==> config.mk <==
export PLATFORM = ihp-sg13g2
export DESIGN_NAME = counter_updown_modn
export DESIGN_NICKNAME = d
export VERILOG_FILES = /design/src/rtl/counter_updown_modn.sv
export SDC_FILE = /design/constraint.sdc
export NUM_CORES = 1
export LEC_CHECK = 0
export BUFFER_PORTS_ARGS = -buffer_cell sg13g2_buf_1
export CELL_PAD_IN_SITES_DETAIL_PLACEMENT = 0
export CELL_PAD_IN_SITES_GLOBAL_PLACEMENT = 1
export CORE_MARGIN = 20
export CORE_UTILIZATION = 25
export CTS_BUF_LIST = sg13g2_buf_8
export CTS_CLUSTER_SIZE = 7
export DETAILED_ROUTE_END_ITERATION = 6
export PLACE_DENSITY_LB_ADDON = 0.12
export SLEW_MARGIN = 25
export SYNTH_ARGS = -nofsm -noshare
export SYNTH_HDL_FRONTEND = slang
export SYNTH_SLANG_ARGS = --single-unit
==> constraint.sdc <==
create_clock -name clock -period 1.9 [get_ports clock]
set_input_delay 0.38 -clock clock [delete_from_list [all_inputs] [get_ports clock]]
set_output_delay 0.38 -clock clock [all_outputs]
set_load 0.02 [all_outputs]
==> src/rtl/counter_updown_modn.sv <==
// rtl/counter_updown_modn.sv - up/down modulo-N counter with prescaler, load/clear, wrap or saturate
`timescale 1ns/1ps
module counter_updown_modn #(
  parameter int N        = 6,
  parameter int MODULUS  = 64,
  parameter int PRESCALE = 1,
  parameter int SATURATE = 0
) (
  input  logic         clock,
  input  logic         reset,
  input  logic         enable,
  input  logic         up,
  input  logic         load,
  input  logic [N-1:0] load_value,
  input  logic         clear,
  output logic [N-1:0] count,
  output logic         tc,
  output logic         at_limit,
  output logic         overflow
);
  localparam int              PW       = (PRESCALE > 1) ? $clog2(PRESCALE) : 1;
  localparam logic [N:0]      LAST     = (N+1)'(MODULUS - 1);
  localparam logic [PW-1:0]   PRE_LAST = PW'(PRESCALE - 1);

  logic [PW-1:0] pre;
  logic [N:0]    cnt_ext;
  logic [N:0]    ld_ext;
  logic [N:0]    limit;
  logic          step;

  always_comb begin
    cnt_ext = {1'b0, count};
    ld_ext  = {1'b0, load_value};
    limit   = up ? LAST : '0;
  end

  assign at_limit = (cnt_ext == limit);
  assign step     = enable && (pre == PRE_LAST);

  always_ff @(posedge clock or negedge reset) begin
    if (!reset) begin
      count    <= '0;
      pre      <= '0;
      tc       <= 1'b0;
      overflow <= 1'b0;
    end else if (clear) begin
      count    <= '0;
      pre      <= '0;
      tc       <= 1'b0;
      overflow <= 1'b0;
    end else if (load) begin
      // Out-of-range loads clamp to the top of the range rather than wrapping.
      count <= (ld_ext > LAST) ? LAST[N-1:0] : load_value;
      pre   <= '0;
      tc    <= 1'b0;
    end else if (step) begin
      pre <= '0;
      if (at_limit) begin
        tc       <= 1'b1;
        overflow <= 1'b1;
        if (SATURATE == 0) begin
          count <= up ? '0 : LAST[N-1:0];
        end
      end else begin
        tc    <= 1'b0;
        count <= N'(up ? (cnt_ext + 1'b1) : (cnt_ext - 1'b1));
      end
    end else begin
      tc <= 1'b0;
      if (enable) begin
        pre <= pre + 1'b1;
      end
    end
  end
endmodule

==> ihp-sg13g2_excerpts/config.mk <==
# Excerpt of ihp-sg13g2/config.mk
# The design's config.mk overrides what is set with ?=.
export DONT_USE_CELLS += \
sg13g2_lgcp_1 \
sg13g2_sighold \
sg13g2_slgcp_1 \
sg13g2_dfrbp_2
export IO_PLACER_V ?= Metal2
export IO_PLACER_H ?= Metal3
export MIN_ROUTING_LAYER    ?= Metal2
export MAX_ROUTING_LAYER    ?= Metal5
==> ihp-sg13g2_excerpts/tech.lef <==
# Excerpt of ihp-sg13g2/lef/sg13g2_tech.lef
LAYER Metal2
  TYPE ROUTING ;
  DIRECTION VERTICAL ;
  PITCH 0.48 ;
  WIDTH 0.20 ;
END Metal2
LAYER Metal3
  TYPE ROUTING ;
  DIRECTION HORIZONTAL ;
  PITCH 0.42 ;
  WIDTH 0.20 ;
END Metal3
LAYER Metal4
  TYPE ROUTING ;
  DIRECTION VERTICAL ;
  PITCH 0.48 ;
  WIDTH 0.20 ;
END Metal4
LAYER Metal5
  TYPE ROUTING ;
  DIRECTION HORIZONTAL ;
  PITCH 0.42 ;
  WIDTH 0.20 ;
END Metal5
# Excerpt of ihp-sg13g2/lef/sg13g2_stdcell.lef
SITE CoreSite
  CLASS CORE ;
  SIZE 0.48 BY 3.78 ;
END CoreSite
==> ihp-sg13g2_excerpts/setRC.tcl <==
# Excerpt of ihp-sg13g2/setRC.tcl
# kohm/um and pF/um, for estimates until the routed wires are extracted.
set_layer_rc -layer Metal2 -resistance 2.53519E-03 -capacitance 1.69121E-04
set_layer_rc -layer Metal3 -resistance 1.54329E-03 -capacitance 1.82832E-04
set_layer_rc -layer Metal4 -resistance 6.31424E-04 -capacitance 1.66454E-04
set_layer_rc -layer Metal5 -resistance 6.84051E-04 -capacitance 8.57431E-05
set_wire_rc -signal -resistance 2.07259E-03 -capacitance 1.73072E-04
set_wire_rc -clock -resistance 2.48603E-03 -capacitance 1.44812E-04
==> ihp-sg13g2_excerpts/cells.lib <==
/* An excerpt, not the whole library; the values are those that the flow read. Cells: for some kinds
   of gate, the type with the most instances after synthesis of run 1. Some cells of the worst setup
   path after synthesis of run 1 are included. Some of that path's arcs have their delay table, with
   only the index points near the path's slews and loads. Where several tables fit an arc's edges,
   the slowest sets its delay; tables that set no delay on this path are left out. Further tables
   are examples, with their first few index points only. Everything else is left out. */
/* ihp-sg13g2/lib/sg13g2_stdcell_typ_1p20V_25C.lib */
library (sg13g2_stdcell_typ_1p20V_25C) {
  delay_model : table_lookup;
  capacitive_load_unit (1,pf);
  leakage_power_unit : "1pW";
  time_unit : "1ns";
  voltage_unit : "1V";
  nom_temperature : 25;
  nom_voltage : 1.2;
  operating_conditions (sg13g2_stdcell_typ_1p20V_25C) {
    process : 1;
    temperature : 25;
    voltage : 1.2;
  }
  power_lut_template (POWER_7x7ds1) {
    variable_1 : input_transition_time;
    variable_2 : total_output_net_capacitance;
  }
  lu_table_template (TIMING_DELAY_7x7ds1) {
    variable_1 : input_net_transition;
    variable_2 : total_output_net_capacitance;
  }
  power_lut_template (passive_POWER_7x1ds1) {
    variable_1 : input_transition_time;
  }
  cell (sg13g2_buf_4) {
    area : 14.5152;
    pin (X) {
      direction : "output";
      function : "A";
      timing () {
        related_pin : "A";
        timing_sense : positive_unate;
        timing_type : combinational;
        cell_fall (TIMING_DELAY_7x7ds1) {
          index_1 ("0.0186, 0.0966");
          index_2 ("0.001, 0.0936");
          values ( \
            "0.0624446, 0.126646", \
            "0.0998451, 0.165055" \
          );
        }
      }
    }
    pin (A) {
      direction : "input";
      capacitance : 0.00370215;
    }
  }
  cell (sg13g2_dfrbpq_1) {
    area : 48.9888;
    cell_leakage_power : 510.516;
    pin (Q) {
      direction : "output";
      function : "IQ";
    }
    pin (CLK) {
      direction : "input";
      capacitance : 0.00276968;
      internal_power () {
        rise_power (passive_POWER_7x1ds1) {
          index_1 ("0.0186, 0.0966, 0.174");
          values ( \
            "0.0110468, 0.0106605, 0.0106869" \
          );
        }
      }
    }
    pin (D) {
      direction : "input";
      capacitance : 0.00141962;
    }
    pin (RESET_B) {
      direction : "input";
      capacitance : 0.00508666;
    }
    ff (IQ,IQN) {
      clear : "RESET_B'";
      clocked_on : "CLK";
      next_state : "D";
    }
  }
  cell (sg13g2_inv_1) {
    area : 5.4432;
    pin (Y) {
      direction : "output";
      function : "!(A)";
      timing () {
        related_pin : "A";
        timing_sense : negative_unate;
        timing_type : combinational;
        cell_rise (TIMING_DELAY_7x7ds1) {
          index_1 ("0.0186, 0.0966");
          index_2 ("0.001, 0.0234");
          values ( \
            "0.0205647, 0.0848969", \
            "0.0398334, 0.127379" \
          );
        }
      }
    }
    pin (A) {
      direction : "input";
      capacitance : 0.00286745;
    }
  }
  cell (sg13g2_mux2_1) {
    area : 18.144;
    pin (X) {
      direction : "output";
      function : "(!S*A0)+(S*A1)";
      timing () {
        related_pin : "A0";
        timing_sense : positive_unate;
        timing_type : combinational;
        cell_rise (TIMING_DELAY_7x7ds1) {
          index_1 ("0.0186, 0.0966, 0.174");
          index_2 ("0.001, 0.0234");
          values ( \
            "0.0777625, 0.147273", \
            "0.112718, 0.182556", \
            "0.136505, 0.207222" \
          );
        }
      }
    }
    pin (A0) {
      direction : "input";
      capacitance : 0.00278055;
    }
    pin (A1) {
      direction : "input";
      capacitance : 0.00288461;
    }
    pin (S) {
      direction : "input";
      capacitance : 0.00505031;
    }
  }
  cell (sg13g2_nand2_1) {
    area : 7.2576;
    cell_leakage_power : 81.2456;
    pin (Y) {
      direction : "output";
      function : "!(A*B)";
      internal_power () {
        related_pin : "B";
        rise_power (POWER_7x7ds1) {
          index_1 ("0.0186, 0.0966, 0.174");
          index_2 ("0.001, 0.0234, 0.039");
          values ( \
            "0.00191815, 0.00206323, 0.00203896", \
            "0.00176814, 0.00192937, 0.00193448", \
            "0.00188254, 0.00186873, 0.00190522" \
          );
        }
      }
    }
    pin (A) {
      direction : "input";
      capacitance : 0.00288593;
    }
    pin (B) {
      direction : "input";
      capacitance : 0.00297812;
    }
  }
  cell (sg13g2_nor2_1) {
    area : 7.2576;
    cell_leakage_power : 82.9235;
    pin (Y) {
      direction : "output";
      function : "!(A+B)";
    }
    pin (A) {
      direction : "input";
      capacitance : 0.00304068;
    }
    pin (B) {
      direction : "input";
      capacitance : 0.00291906;
    }
  }
  cell (sg13g2_nor4_1) {
    area : 10.8864;
    pin (Y) {
      direction : "output";
      function : "!(A+B+C+D)";
      timing () {
        related_pin : "A";
        timing_sense : negative_unate;
        timing_type : combinational;
        cell_rise (TIMING_DELAY_7x7ds1) {
          index_1 ("0.0186, 0.0966");
          index_2 ("0.001, 0.0234");
          values ( \
            "0.11587, 0.382602", \
            "0.141161, 0.408673" \
          );
        }
      }
    }
    pin (A) {
      direction : "input";
      capacitance : 0.00298675;
    }
    pin (B) {
      direction : "input";
      capacitance : 0.003003;
    }
    pin (C) {
      direction : "input";
      capacitance : 0.00297233;
    }
    pin (D) {
      direction : "input";
      capacitance : 0.00283259;
    }
  }
  cell (sg13g2_o21ai_1) {
    area : 9.072;
    pin (Y) {
      direction : "output";
      function : "!((A1+A2)*B1)";
      timing () {
        related_pin : "B1";
        timing_sense : negative_unate;
        timing_type : combinational;
        when : "(!A1 * A2)";
        cell_fall (TIMING_DELAY_7x7ds1) {
          index_1 ("0.0186, 0.0966");
          index_2 ("0.001, 0.0234");
          values ( \
            "0.0305325, 0.125421", \
            "0.0513187, 0.164905" \
          );
        }
      }
    }
    pin (A1) {
      direction : "input";
      capacitance : 0.00337155;
    }
    pin (A2) {
      direction : "input";
      capacitance : 0.0033406;
    }
    pin (B1) {
      direction : "input";
      capacitance : 0.00320963;
    }
  }
}
# Cells and area after synthesis of run 1, for the excerpt's cell types

Instances and area:

| library cell     | number | area (sq um) |
|---|---|---|
| dfrbpq_1         | 9      | 440.9 |
| nand2_1          | 6      | 43.5 |
| nor2_1           | 6      | 43.5 |
| o21ai_1          | 5      | 45.4 |
| inv_1            | 4      | 21.8 |
| nor4_1           | 2      | 21.8 |
| mux2_1           | 1      | 18.1 |
| buf_4            | 1      | 14.5 |
| other types (20) | 41     | 486.3 |
| total            | 75     | 1,135.8 |

# Slew, load and delay along the worst setup path after synthesis of run 1

Ideal clock, no wire load.

Kind: input -> output
Arrival at the input port: 0.3800 ns

Arcs:

| library cell | timing arc | edge in and out | input transition (ns) | load capacitance (pF) | arc delay (ns) |
|---|---|---|---|---|---|
| buf_4        | A -> X     | fall -> fall    | 0.0000                | 0.0304                | 0.0738 |
| nor4_1       | A -> Y     | fall -> rise    | 0.0372                | 0.0028                | 0.1436 |
| mux2_1       | A0 -> X    | rise -> rise    | 0.1203                | 0.0033                | 0.1272 |
| o21ai_1      | B1 -> Y    | rise -> fall    | 0.0338                | 0.0092                | 0.0705 |
| inv_1        | A -> Y     | fall -> rise    | 0.0738                | 0.0200                | 0.1027 |

Arrival: 0.8979 ns
Required time: 1.5200 ns
Path slack: 0.6221 ns

==> results of run 1 <==
how the worst max path moves through the flow:
| stage | end | slack [ns] | cells past startpoint | from |
|---|---|---|---|---|
| 4_1_cts | at_limit | 0.48 | 6 | up |
| 2_1_floorplan | at_limit | 0.62 | 5 | up |
| 6_report | at_limit | 0.48 | 6 | up |
| 3_5_place_dp | at_limit | 0.48 | 6 | up |
| 3_3_place_gp | at_limit | 0.49 | 6 | up |
| 5_1_grt | at_limit | 0.43 | 6 | up |
cell usage in the layout, fill, tap and decap left out, types with 4 or more instances in the layout:
| cell | netlist | final |
|---|---|---|
| a21oi_1 | 5 | 5 |
| inv_1 | 4 | 5 |
| nand3b_1 | 4 | 4 |
| or4_1 | 4 | 4 |
| o21ai_1 | 5 | 5 |
| dfrbpq_1 | 9 | 9 |
| nor2_1 | 6 | 6 |
| buf_1 | 1 | 27 |
| nand2_1 | 6 | 6 |
layout make-up:
type / count / share of cell area
repair buffers: 27 / 0.1448
inverters: 4 / 0.01609
clock inverters: 1 / 0.004021
flip-flops and latches: 9 / 0.3257
clock buffers: 3 / 0.05228
multi-input cells: 58 / 0.4571
cells by family (layout without fill, tap and decap cells):
logic type	count (synthesis)	count (layout)	share of synthesized area
buf+inv	8	35	0.06709
compound gates	11	11	0.09105
xor+xnor	2	2	0.02556
flops	9	9	0.3882
simple gates	44	44	0.4121
mux	1	1	0.01597
layer usage:
metal / global-route usage / share of wire / up-vias / wire (µm)
Metal1: - / - / 331 / -
Metal2: 0.08279 / 0.54 / 292 / 1385
Metal3: 0.05366 / 0.46 / 4 / 1191
Metal4: 0 / 0.0039 / 0 / 10
Metal5: 0 / 0 / - / 0
state kept, by name, indices dropped and copies added (netlist names):
name and count:
count 6, overflow 1, pre 1, tc 1
worst register-to-register path, stage delays in order, from the launching register on:
cell and delay [ns]:
dfrbpq_1 0.22, buf_1 0.17, nand4_1 0.20, or3_1 0.19
and3_1 0.09, nor4_2 0.12
per-stage QoR:
step | setup WS [ns] | cells | instance area [µm²]
CTS | 0.4766 | 102 | 1354
floorplan | 0.6221 | 75 | 1136
global placement | 0.4923 | 98 | 1277
finish | 0.4808 | 102 | 1354
detailed placement | 0.4781 | 98 | 1277
global route | 0.4285 | 102 | 1354
synthesized netlist by cell type, drive strengths merged:
| master | count | share of area |
|---|---|---|
| nor4 | 3 | 0.038 |
| o21ai | 5 | 0.040 |
| inv | 4 | 0.019 |
| nor3 | 3 | 0.024 |
| a21o | 1 | 0.011 |
| nand2b | 4 | 0.037 |
| nand4 | 2 | 0.019 |
| nand3b | 4 | 0.045 |
| nor2b | 3 | 0.024 |
| or4 | 4 | 0.051 |
| or3 | 3 | 0.035 |
| xor2 | 1 | 0.013 |
| and4 | 1 | 0.013 |
| a21oi | 5 | 0.040 |
| dfrbpq | 9 | 0.39 |
| nor2 | 6 | 0.038 |
| and3 | 3 | 0.034 |
| xnor2 | 1 | 0.013 |
| nand2 | 6 | 0.038 |
| nand3 | 2 | 0.016 |
| buf | 4 | 0.048 |
| mux2 | 1 | 0.016 |
report_power, final:
| part | total, mW | switching [mW] | internal (mW) |
|---|---|---|---|
| logic | 0.0680 | 0.0386 | 0.0294 |
| registers | 0.277 | 0.00827 | 0.269 |
| clock network | 0.168 | 0.0499 | 0.118 |
==> reports/results.ini, run 1 <==
[status]
status = finished clean

[timing]
tns_ns = 0
worst_slew_pin_slew_ns = 0.2254
relSlewSlack = 0.9101
hold_viol_final = 0
min_period_ns = 1.419
fin_hold_ws_ns = 0.2847
finalMaxSlewViolations = 0
drv_fanout = 0
clock_skew_ns = 0.001667
final.period_utilization = 0.7470
rsz0062_at_grt = no
finalSetupViolCount = 0
fmax_mhz = 704.6

[placed_design]
dp_hpwl_um = 2062
port_buffers = 20
place_congestion = 0.4756

[detailed_routing]
drt_first_pass_iters = 4
drc_errors = 0
vias = 627
drt-total-wl_um = 2587
drt_iter0_drc = 30
antenna_left = 0
wl_per_cell_um = 25.36
via_per_inst = 6.147

[worst_setup_path]
crit_chain = buf_1 -> buf_1 -> and3_1 -> o21ai_1 -> inv_1 -> buf_1
critPathRequiredTime_ns = 1.52
critPathMaxFanout = 7
cp.arrival_ns = 1.04
rr_endpoint = count[5]
critPathBufInv = 4
cp_slowest_cell = buf_1
worstRegToRegCells = 5
start_kind = primary input
crit_type = in -> out
r2r-start = count[0]
cp-end-kind = primary output
critPathTopFamily = buffers and inverters
rrSetupSlack_ns = 0.78
crit_path_max_incr_delay_ns = 0.16
worst_path_most_repeated_cell = buf_1

[clock_tree]
htree_levels = 1
cts_sinks = 9
cts_resized = 0
cts-root-buf = buf_8
cts_setup_buffers = 0
cts_tree = done
clk_latency_ns = 0.12
clk_pin_slew_worst_paths_ns = 0.02
hold_buffers = 0
cts_max_path_buffers = 2
cts-buffers-inserted = 3

[cells_and_area]
multiInputGateArea_um2 = 618.7
final_core_util = 0.3134
fin_nets = 115
diodes = 0
area_growth_pct = 19.17
n_fill_cell = 314
drive_above_1_share = 0.05882
seq_area_um2 = 440.9

[synthesis]
synth_cells = 75
synth.distinct_cells = 28
ys_warn_count = 1
avgSynthCellArea_um2 = 15.14
ys_seq_area_frac = 0.3882
synth-seq-cells = 9
synth_area_mm2 = 0.001136
synth_nets = 87

[global_route]
grt_max_degree = 9
grt_use_total = 0.03322
grt_overflow = 0
grt_pass1_wl_um = 4003
antenna_found_initial = 0
grt_pass1_vias = 650

[floorplan]
die_area_mm2 = 0.01154
die_y_um = 107.4
well_tap_count = 0
rows = 17
die_x_um = 107.4
initial_core_util = 0.2630
ios = 21
core_area_mm2 = 0.004318

[power_and_ir_drop]
vdd_drop_max_v = 0.002552
power_density_mw_per_mm2 = 378.8
leakage_nw = 185.3
power_mw = 0.5127

[worst_hold_path]
holdPathEnd = pre
hold_class = reg -> reg
whs_path_depth = 2
worstHoldStart = pre

[flow_run]
drv_cap = 0

No activity file was read; power rests on OpenSTA's default activity.
==> run 2: changes to the inputs <==
==> constraint.sdc (replaced) <==
create_clock -name clock -period 1.2 [get_ports clock]
set_input_delay 0.24 -clock clock [delete_from_list [all_inputs] [get_ports clock]]
set_output_delay 0.24 -clock clock [all_outputs]
set_load 0.02 [all_outputs]
==> run 2 against run 1 <==
- core utilization grew 1.3 points
- clock-buffer cell count is the same
- clock power grew 58%
- worst hold slack lost 0.0015 ns
- cell area grew 4.2%
- sequential cell count is the same
- sequential share of layout area shrank 1.0 points
- critical path depth is the same
- non-clock buffer count grew 5
- worst setup slack lost 0.37 ns
==> reports/results.ini, run 2 (same netlist as run 1, synthesis figures left out) <==
[global_route]
grt_use_total = 0.03452  ; +0.001306
grt_pass1_wl_um = 4096  ; +2.3%
grt_overflow = 0  ; unchanged
antenna_found_initial = 0  ; unchanged
grt_pass1_vias = 628  ; -3.4%
grt_max_degree = 9  ; unchanged

[clock_tree]
cts_tree = done
cts-buffers-inserted = 3  ; unchanged
clk_pin_slew_worst_paths_ns = 0.02  ; about the same
clk_latency_ns = 0.12  ; about the same
cts-root-buf = buf_8
hold_buffers = 0  ; unchanged
cts_sinks = 9  ; unchanged
cts_max_path_buffers = 2  ; unchanged
htree_levels = 1  ; unchanged

[timing]
worst_slew_pin_slew_ns = 0.2322  ; +0.006780 ns
setup_slack_ns = 0.1081  ; -0.3727 ns
tns_ns = 0  ; unchanged
hold_viol_final = 0  ; unchanged
drv_fanout = 0  ; unchanged
fin_hold_ws_ns = 0.2832  ; -0.001467 ns
finalSetupViolCount = 0  ; unchanged
finalMaxSlewViolations = 0  ; unchanged
min_period_ns = 1.092
final.period_utilization = 0.9099
clock_skew_ns = 0.001296  ; -0.0003701 ns
rsz0062_at_grt = no
relSlewSlack = 0.9074  ; -0.002704
fmax_mhz = 915.8

[placed_design]
place_area_mm2 = 0.001315  ; +3.0%
placedCellCount = 103  ; +5.1%
dp_slack_ns = 0.04390  ; -0.4342 ns
dp_hpwl_um = 2211  ; +7.2%
place_congestion = 0.4981  ; +4.7%
port_buffers = 20  ; unchanged

[cells_and_area]
multiInputGateArea_um2 = 629.6  ; +1.8%
diodes = 0  ; unchanged
n_fill_cell = 313  ; -0.32%
largest_register_ffs = 6  ; unchanged
max_flop_register = count
final_common_cell = buf_1
seq_area_um2 = 444.5  ; +0.82%
fin_nets = 120  ; +4.3%
final_cell_mix = buf_1, dfrbpq_1, nor2_1, nand2_1
drive_above_1_share = 0.1121  ; +0.05333
final_cells = 107  ; +4.9%
area_growth_pct = 24.12
design_area_mm2 = 0.001410  ; +4.2%

[detailed_routing]
via_per_inst = 5.458  ; -11%
antenna_left = 0  ; unchanged
drt_iter0_drc = 36  ; +20%
drc_errors = 0  ; unchanged
drt_first_pass_iters = 4  ; unchanged
vias = 584  ; -6.9%
drt-total-wl_um = 2622  ; +1.4%
wl_per_cell_um = 24.50  ; -3.4%

[worst_setup_path]
critPathRequiredTime_ns = 0.96  ; -0.56 ns
crit_type = in -> out
cp-end-kind = primary output
worstRegToRegCells = 5  ; unchanged
cp.arrival_ns = 0.85  ; -0.19 ns
start_kind = primary input
critPathMaxFanout = 8  ; +1

[power_and_ir_drop]
power_density_mw_per_mm2 = 581.9  ; +54%
leakage_nw = 182.7  ; -1.4%
vdd_drop_max_v = 0.002606  ; +2.1%

[floorplan]
initial_core_util = 0.2630  ; unchanged
die_y_um = 107.4  ; unchanged
die_area_mm2 = 0.01154  ; unchanged
core_area_mm2 = 0.004318  ; unchanged
rows = 17  ; unchanged
ios = 21  ; unchanged
well_tap_count = 0  ; unchanged
die_x_um = 107.4  ; unchanged

[worst_hold_path]
hold_class = reg -> reg
whs_path_depth = 2  ; unchanged

[status]
status = finished clean

[flow_run]
drv_cap = 0  ; unchanged

run 2: metrics by stage:
step,utilization,power [mW]
5_1_grt,0.3265,0.8616
6_report,0.3265,0.8203
3_5_place_dp,0.3046,0.5564
4_1_cts,0.3223,0.8301
2_1_floorplan,-,0.5140
3_3_place_gp,0.3046,0.5555
run 2: report_power, final:
part / switching [mW] / internal (mW)
sequential: 0.0142 / 0.427
clock: 0.0792 / 0.186
combinational: 0.0624 / 0.0512
run 2: final timing paths:
path | from | end | slack (ns)
setup / recovery | up | at_limit | 0.11
min in group asynchronous | reset | tc | 0.29
setup reg to reg | count[3] | count[4] | 0.17
hold / removal | pre | pre | 0.28
hold reg to reg | pre | pre | 0.28
max in group asynchronous | reset | count[3] | 0.62
run 2: critical path: stages:
cell and delay [ns]:
buf_1 0.08, buf_2 0.12, and3_1 0.09, o21ai_1 0.16, inv_1 0.06, buf_2 0.10
run 2: layout make-up:
class                   count  area share
clock buffers               3     0.05019
clock inverters             1    0.003861
flip-flops and latches      9      0.3153
repair buffers             32      0.1686
multi-input cells          58      0.4466
inverters                   4     0.01544
run 2: routing by layer:
metal,wire (µm),GRT usage
Metal5,0,0
Metal4,3,0
Metal3,1186,0.05463
Metal2,1432,0.08756
run 2: timing repair:
item / in CTS / in global routing
setup endpoints to repair: 0 / 1
setup buffers: 0 / 0
resized for setup: 0 / 5
==> run 3: changes to the inputs <==
--- a/config.mk
+++ b/config.mk
@@ -11,9 +11,9 @@
 export CORE_MARGIN = 20
 export CORE_UTILIZATION = 25
 export CTS_BUF_LIST = sg13g2_buf_8
-export CTS_CLUSTER_SIZE = 7
 export DETAILED_ROUTE_END_ITERATION = 6
 export PLACE_DENSITY_LB_ADDON = 0.12
+export SETUP_SLACK_MARGIN = 0.15
 export SLEW_MARGIN = 25
 export SYNTH_ARGS = -nofsm -noshare
 export SYNTH_HDL_FRONTEND = slang
==> run 3 against run 2 <==
- critical path depth down 1
- via count up 6.2%
- first-iteration DRC count down 11%
- clock power about the same
- cell count up 6.5%
- worst setup slack better by 0.051 ns
- worst hold slack better by 0.0012 ns
- clock-buffer cell count unchanged
- core utilization up 2.0 points
- fmax up 4.9%
- register-to-register slack about the same
- largest power group unchanged
==> reports/results.ini, run 3 (same netlist as run 1, synthesis figures left out) <==
[cells_and_area]
area_growth_pct = 31.63
fin_nets = 127  ; +5.8%
final_core_util = 0.3462  ; +0.01975
largest_register_ffs = 6  ; unchanged
diodes = 0  ; unchanged
final_cell_mix = buf_1, nor2_1, nand2_1
seq_area_um2 = 448.2  ; +0.82%
n_fill_cell = 312  ; -0.32%
final_common_cell = buf_1
drive_above_1_share = 0.1579  ; +0.04575
multiInputGateArea_um2 = 635.0  ; +0.86%
max_flop_register = count

[floorplan]
initial_core_util = 0.2630  ; unchanged
die_area_mm2 = 0.01154  ; unchanged
core_area_mm2 = 0.004318  ; unchanged
well_tap_count = 0  ; unchanged
die_y_um = 107.4  ; unchanged
rows = 17  ; unchanged
die_x_um = 107.4  ; unchanged
ios = 21  ; unchanged

[worst_setup_path]
critPathMaxFanout = 3  ; -5
start_kind = flip-flop
cp.arrival_ns = 0.80  ; -0.05 ns
cp_slowest_cell = dfrbpq_2
crit_chain = and4_1 -> mux2_1 -> o21ai_1 -> inv_1 -> buf_8
critPathTopFamily = flip-flops
crit_path_max_incr_delay_ns = 0.20  ; +0.04 ns
worstRegToRegCells = 5  ; unchanged
cp_num_cells = 5  ; -1
crit_type = reg -> out
cp-end-kind = primary output
critPathBufInv = 2  ; -2
critPathRequiredTime_ns = 0.96  ; about the same

[global_route]
grt_use_total = 0.03592  ; +0.001400
grt_max_degree = 9  ; unchanged
grt_overflow = 0  ; unchanged
grt_pass1_vias = 654  ; +4.1%
grt_pass1_wl_um = 4284  ; +4.6%
antenna_found_initial = 0  ; unchanged

[detailed_routing]
drt_first_pass_iters = 3  ; -1
vias = 620  ; +6.2%
via_per_inst = 5.439  ; -0.35%
drt_iter0_drc = 32  ; -11%
antenna_left = 0  ; unchanged
wl_per_cell_um = 24.18  ; -1.3%
drc_errors = 0  ; unchanged
drt-total-wl_um = 2756  ; +5.1%

[clock_tree]
clk_latency_ns = 0.12  ; about the same
cts_sinks = 9  ; unchanged
htree_levels = 1  ; unchanged
clk_pin_slew_worst_paths_ns = 0.03  ; about the same
cts-buffers-inserted = 3  ; unchanged
cts_tree = done
cts-root-buf = buf_8
cts_max_path_buffers = 2  ; unchanged

[power_and_ir_drop]
pwr-share-comb = 0.154  ; +0.015
netSwitchingFraction = 0.1937  ; +0.003744
p_seq_frac = 0.528  ; -0.010
power_mw = 0.8369  ; +2.0%
p_switching_mw = 0.1621  ; +4.0%
power_density_mw_per_mm2 = 559.8  ; -3.8%
vdd_drop_max_v = 0.001874  ; -28%
p_clk_frac = 0.319  ; -0.005
leakage_nw = 178.0  ; -2.6%
intPower_mw = 0.6747  ; +1.6%

[timing]
fin_hold_ws_ns = 0.2844  ; +0.001183 ns
min_period_ns = 1.041  ; -0.05117 ns
finalSetupViolCount = 0  ; unchanged
clock_skew_ns = 0.001634  ; +0.0003371 ns
setup_slack_ns = 0.1593  ; +0.05117 ns
relSlewSlack = 0.9078  ; about the same
drv_fanout = 0  ; unchanged
finalMaxSlewViolations = 0  ; unchanged
rsz0062_at_grt = yes
worst_slew_pin_slew_ns = 0.2313  ; -0.0008738 ns
final.period_utilization = 0.8673  ; -0.04265
fmax_mhz = 960.9  ; +4.9%
tns_ns = 0  ; unchanged
hold_viol_final = 0  ; unchanged

[placed_design]
port_buffers = 20  ; unchanged
place_congestion = 0.4981  ; unchanged
dp_slack_ns = 0.04390  ; unchanged
dp_hpwl_um = 2211  ; unchanged

[status]
status = finished clean

[worst_hold_path]
hold_class = reg -> reg
whs_path_depth = 2  ; unchanged

[flow_run]
drv_cap = 0  ; unchanged

## run 3: routing by layer
| metal | vias to the layer above | share of wire | global-route usage | wire (µm) |
|---|---|---|---|---|
| Metal1 | 354 | - | - | - |
| Metal2 | 258 | 0.55 | 0.09363 | 1527 |
| Metal3 | 8 | 0.44 | 0.05496 | 1208 |
| Metal4 | 0 | 0.0073 | 0 | 20 |
| Metal5 | - | 0 | 0 | 0 |
## run 3: path summary, 6_finish.rpt
path | startpoint | to | slack, ns
min in group asynchronous | reset | tc | 0.29
worst max register to register | count[2] | count[5] | 0.17
max in group asynchronous | reset | count[3] | 0.62
worst min-delay path | overflow | overflow | 0.28
worst min register to register | overflow | overflow | 0.28
worst max-delay path | count[1] | at_limit | 0.16
## run 3: through the flow
stage,area [µm²],instances
floorplan,1136,75
CTS,1484,114
finish,1495,114
detailed placement,1315,103
global route,1495,114
global placement,1315,103
## run 3: power groups by stage
stage	clock (mW)	combinational (mW)	sequential (mW)
2_1_floorplan	0	0.0662	0.448
3_3_place_gp	0	0.113	0.442
3_5_place_dp	0	0.114	0.442
4_1_cts	0.276	0.128	0.440
5_1_grt	0.291	0.142	0.443
6_report	0.267	0.129	0.442
## run 3: tightest hold or removal path: stages, from the launching register on
cell      delay, ns
dfrbpq_1       0.17
nand2b_1       0.04
o21ai_1        0.04
## run 3: final cells by class
cell class,count,area share
repair buffers,39,0.2100
inverters,4,0.01456
clock inverters,1,0.003641
multi-input cells,58,0.4248
clock buffers,3,0.04733
flip-flops and latches,9,0.2998
## run 3: repair_timing
item,CTS,global route
setup buffers,7,0
resized for setup,8,4
endpoints found under the setup margin,1,8
pin swaps,2,7
hold buffers,0,0
cloned,0,0
endpoints found under the hold margin,0,0
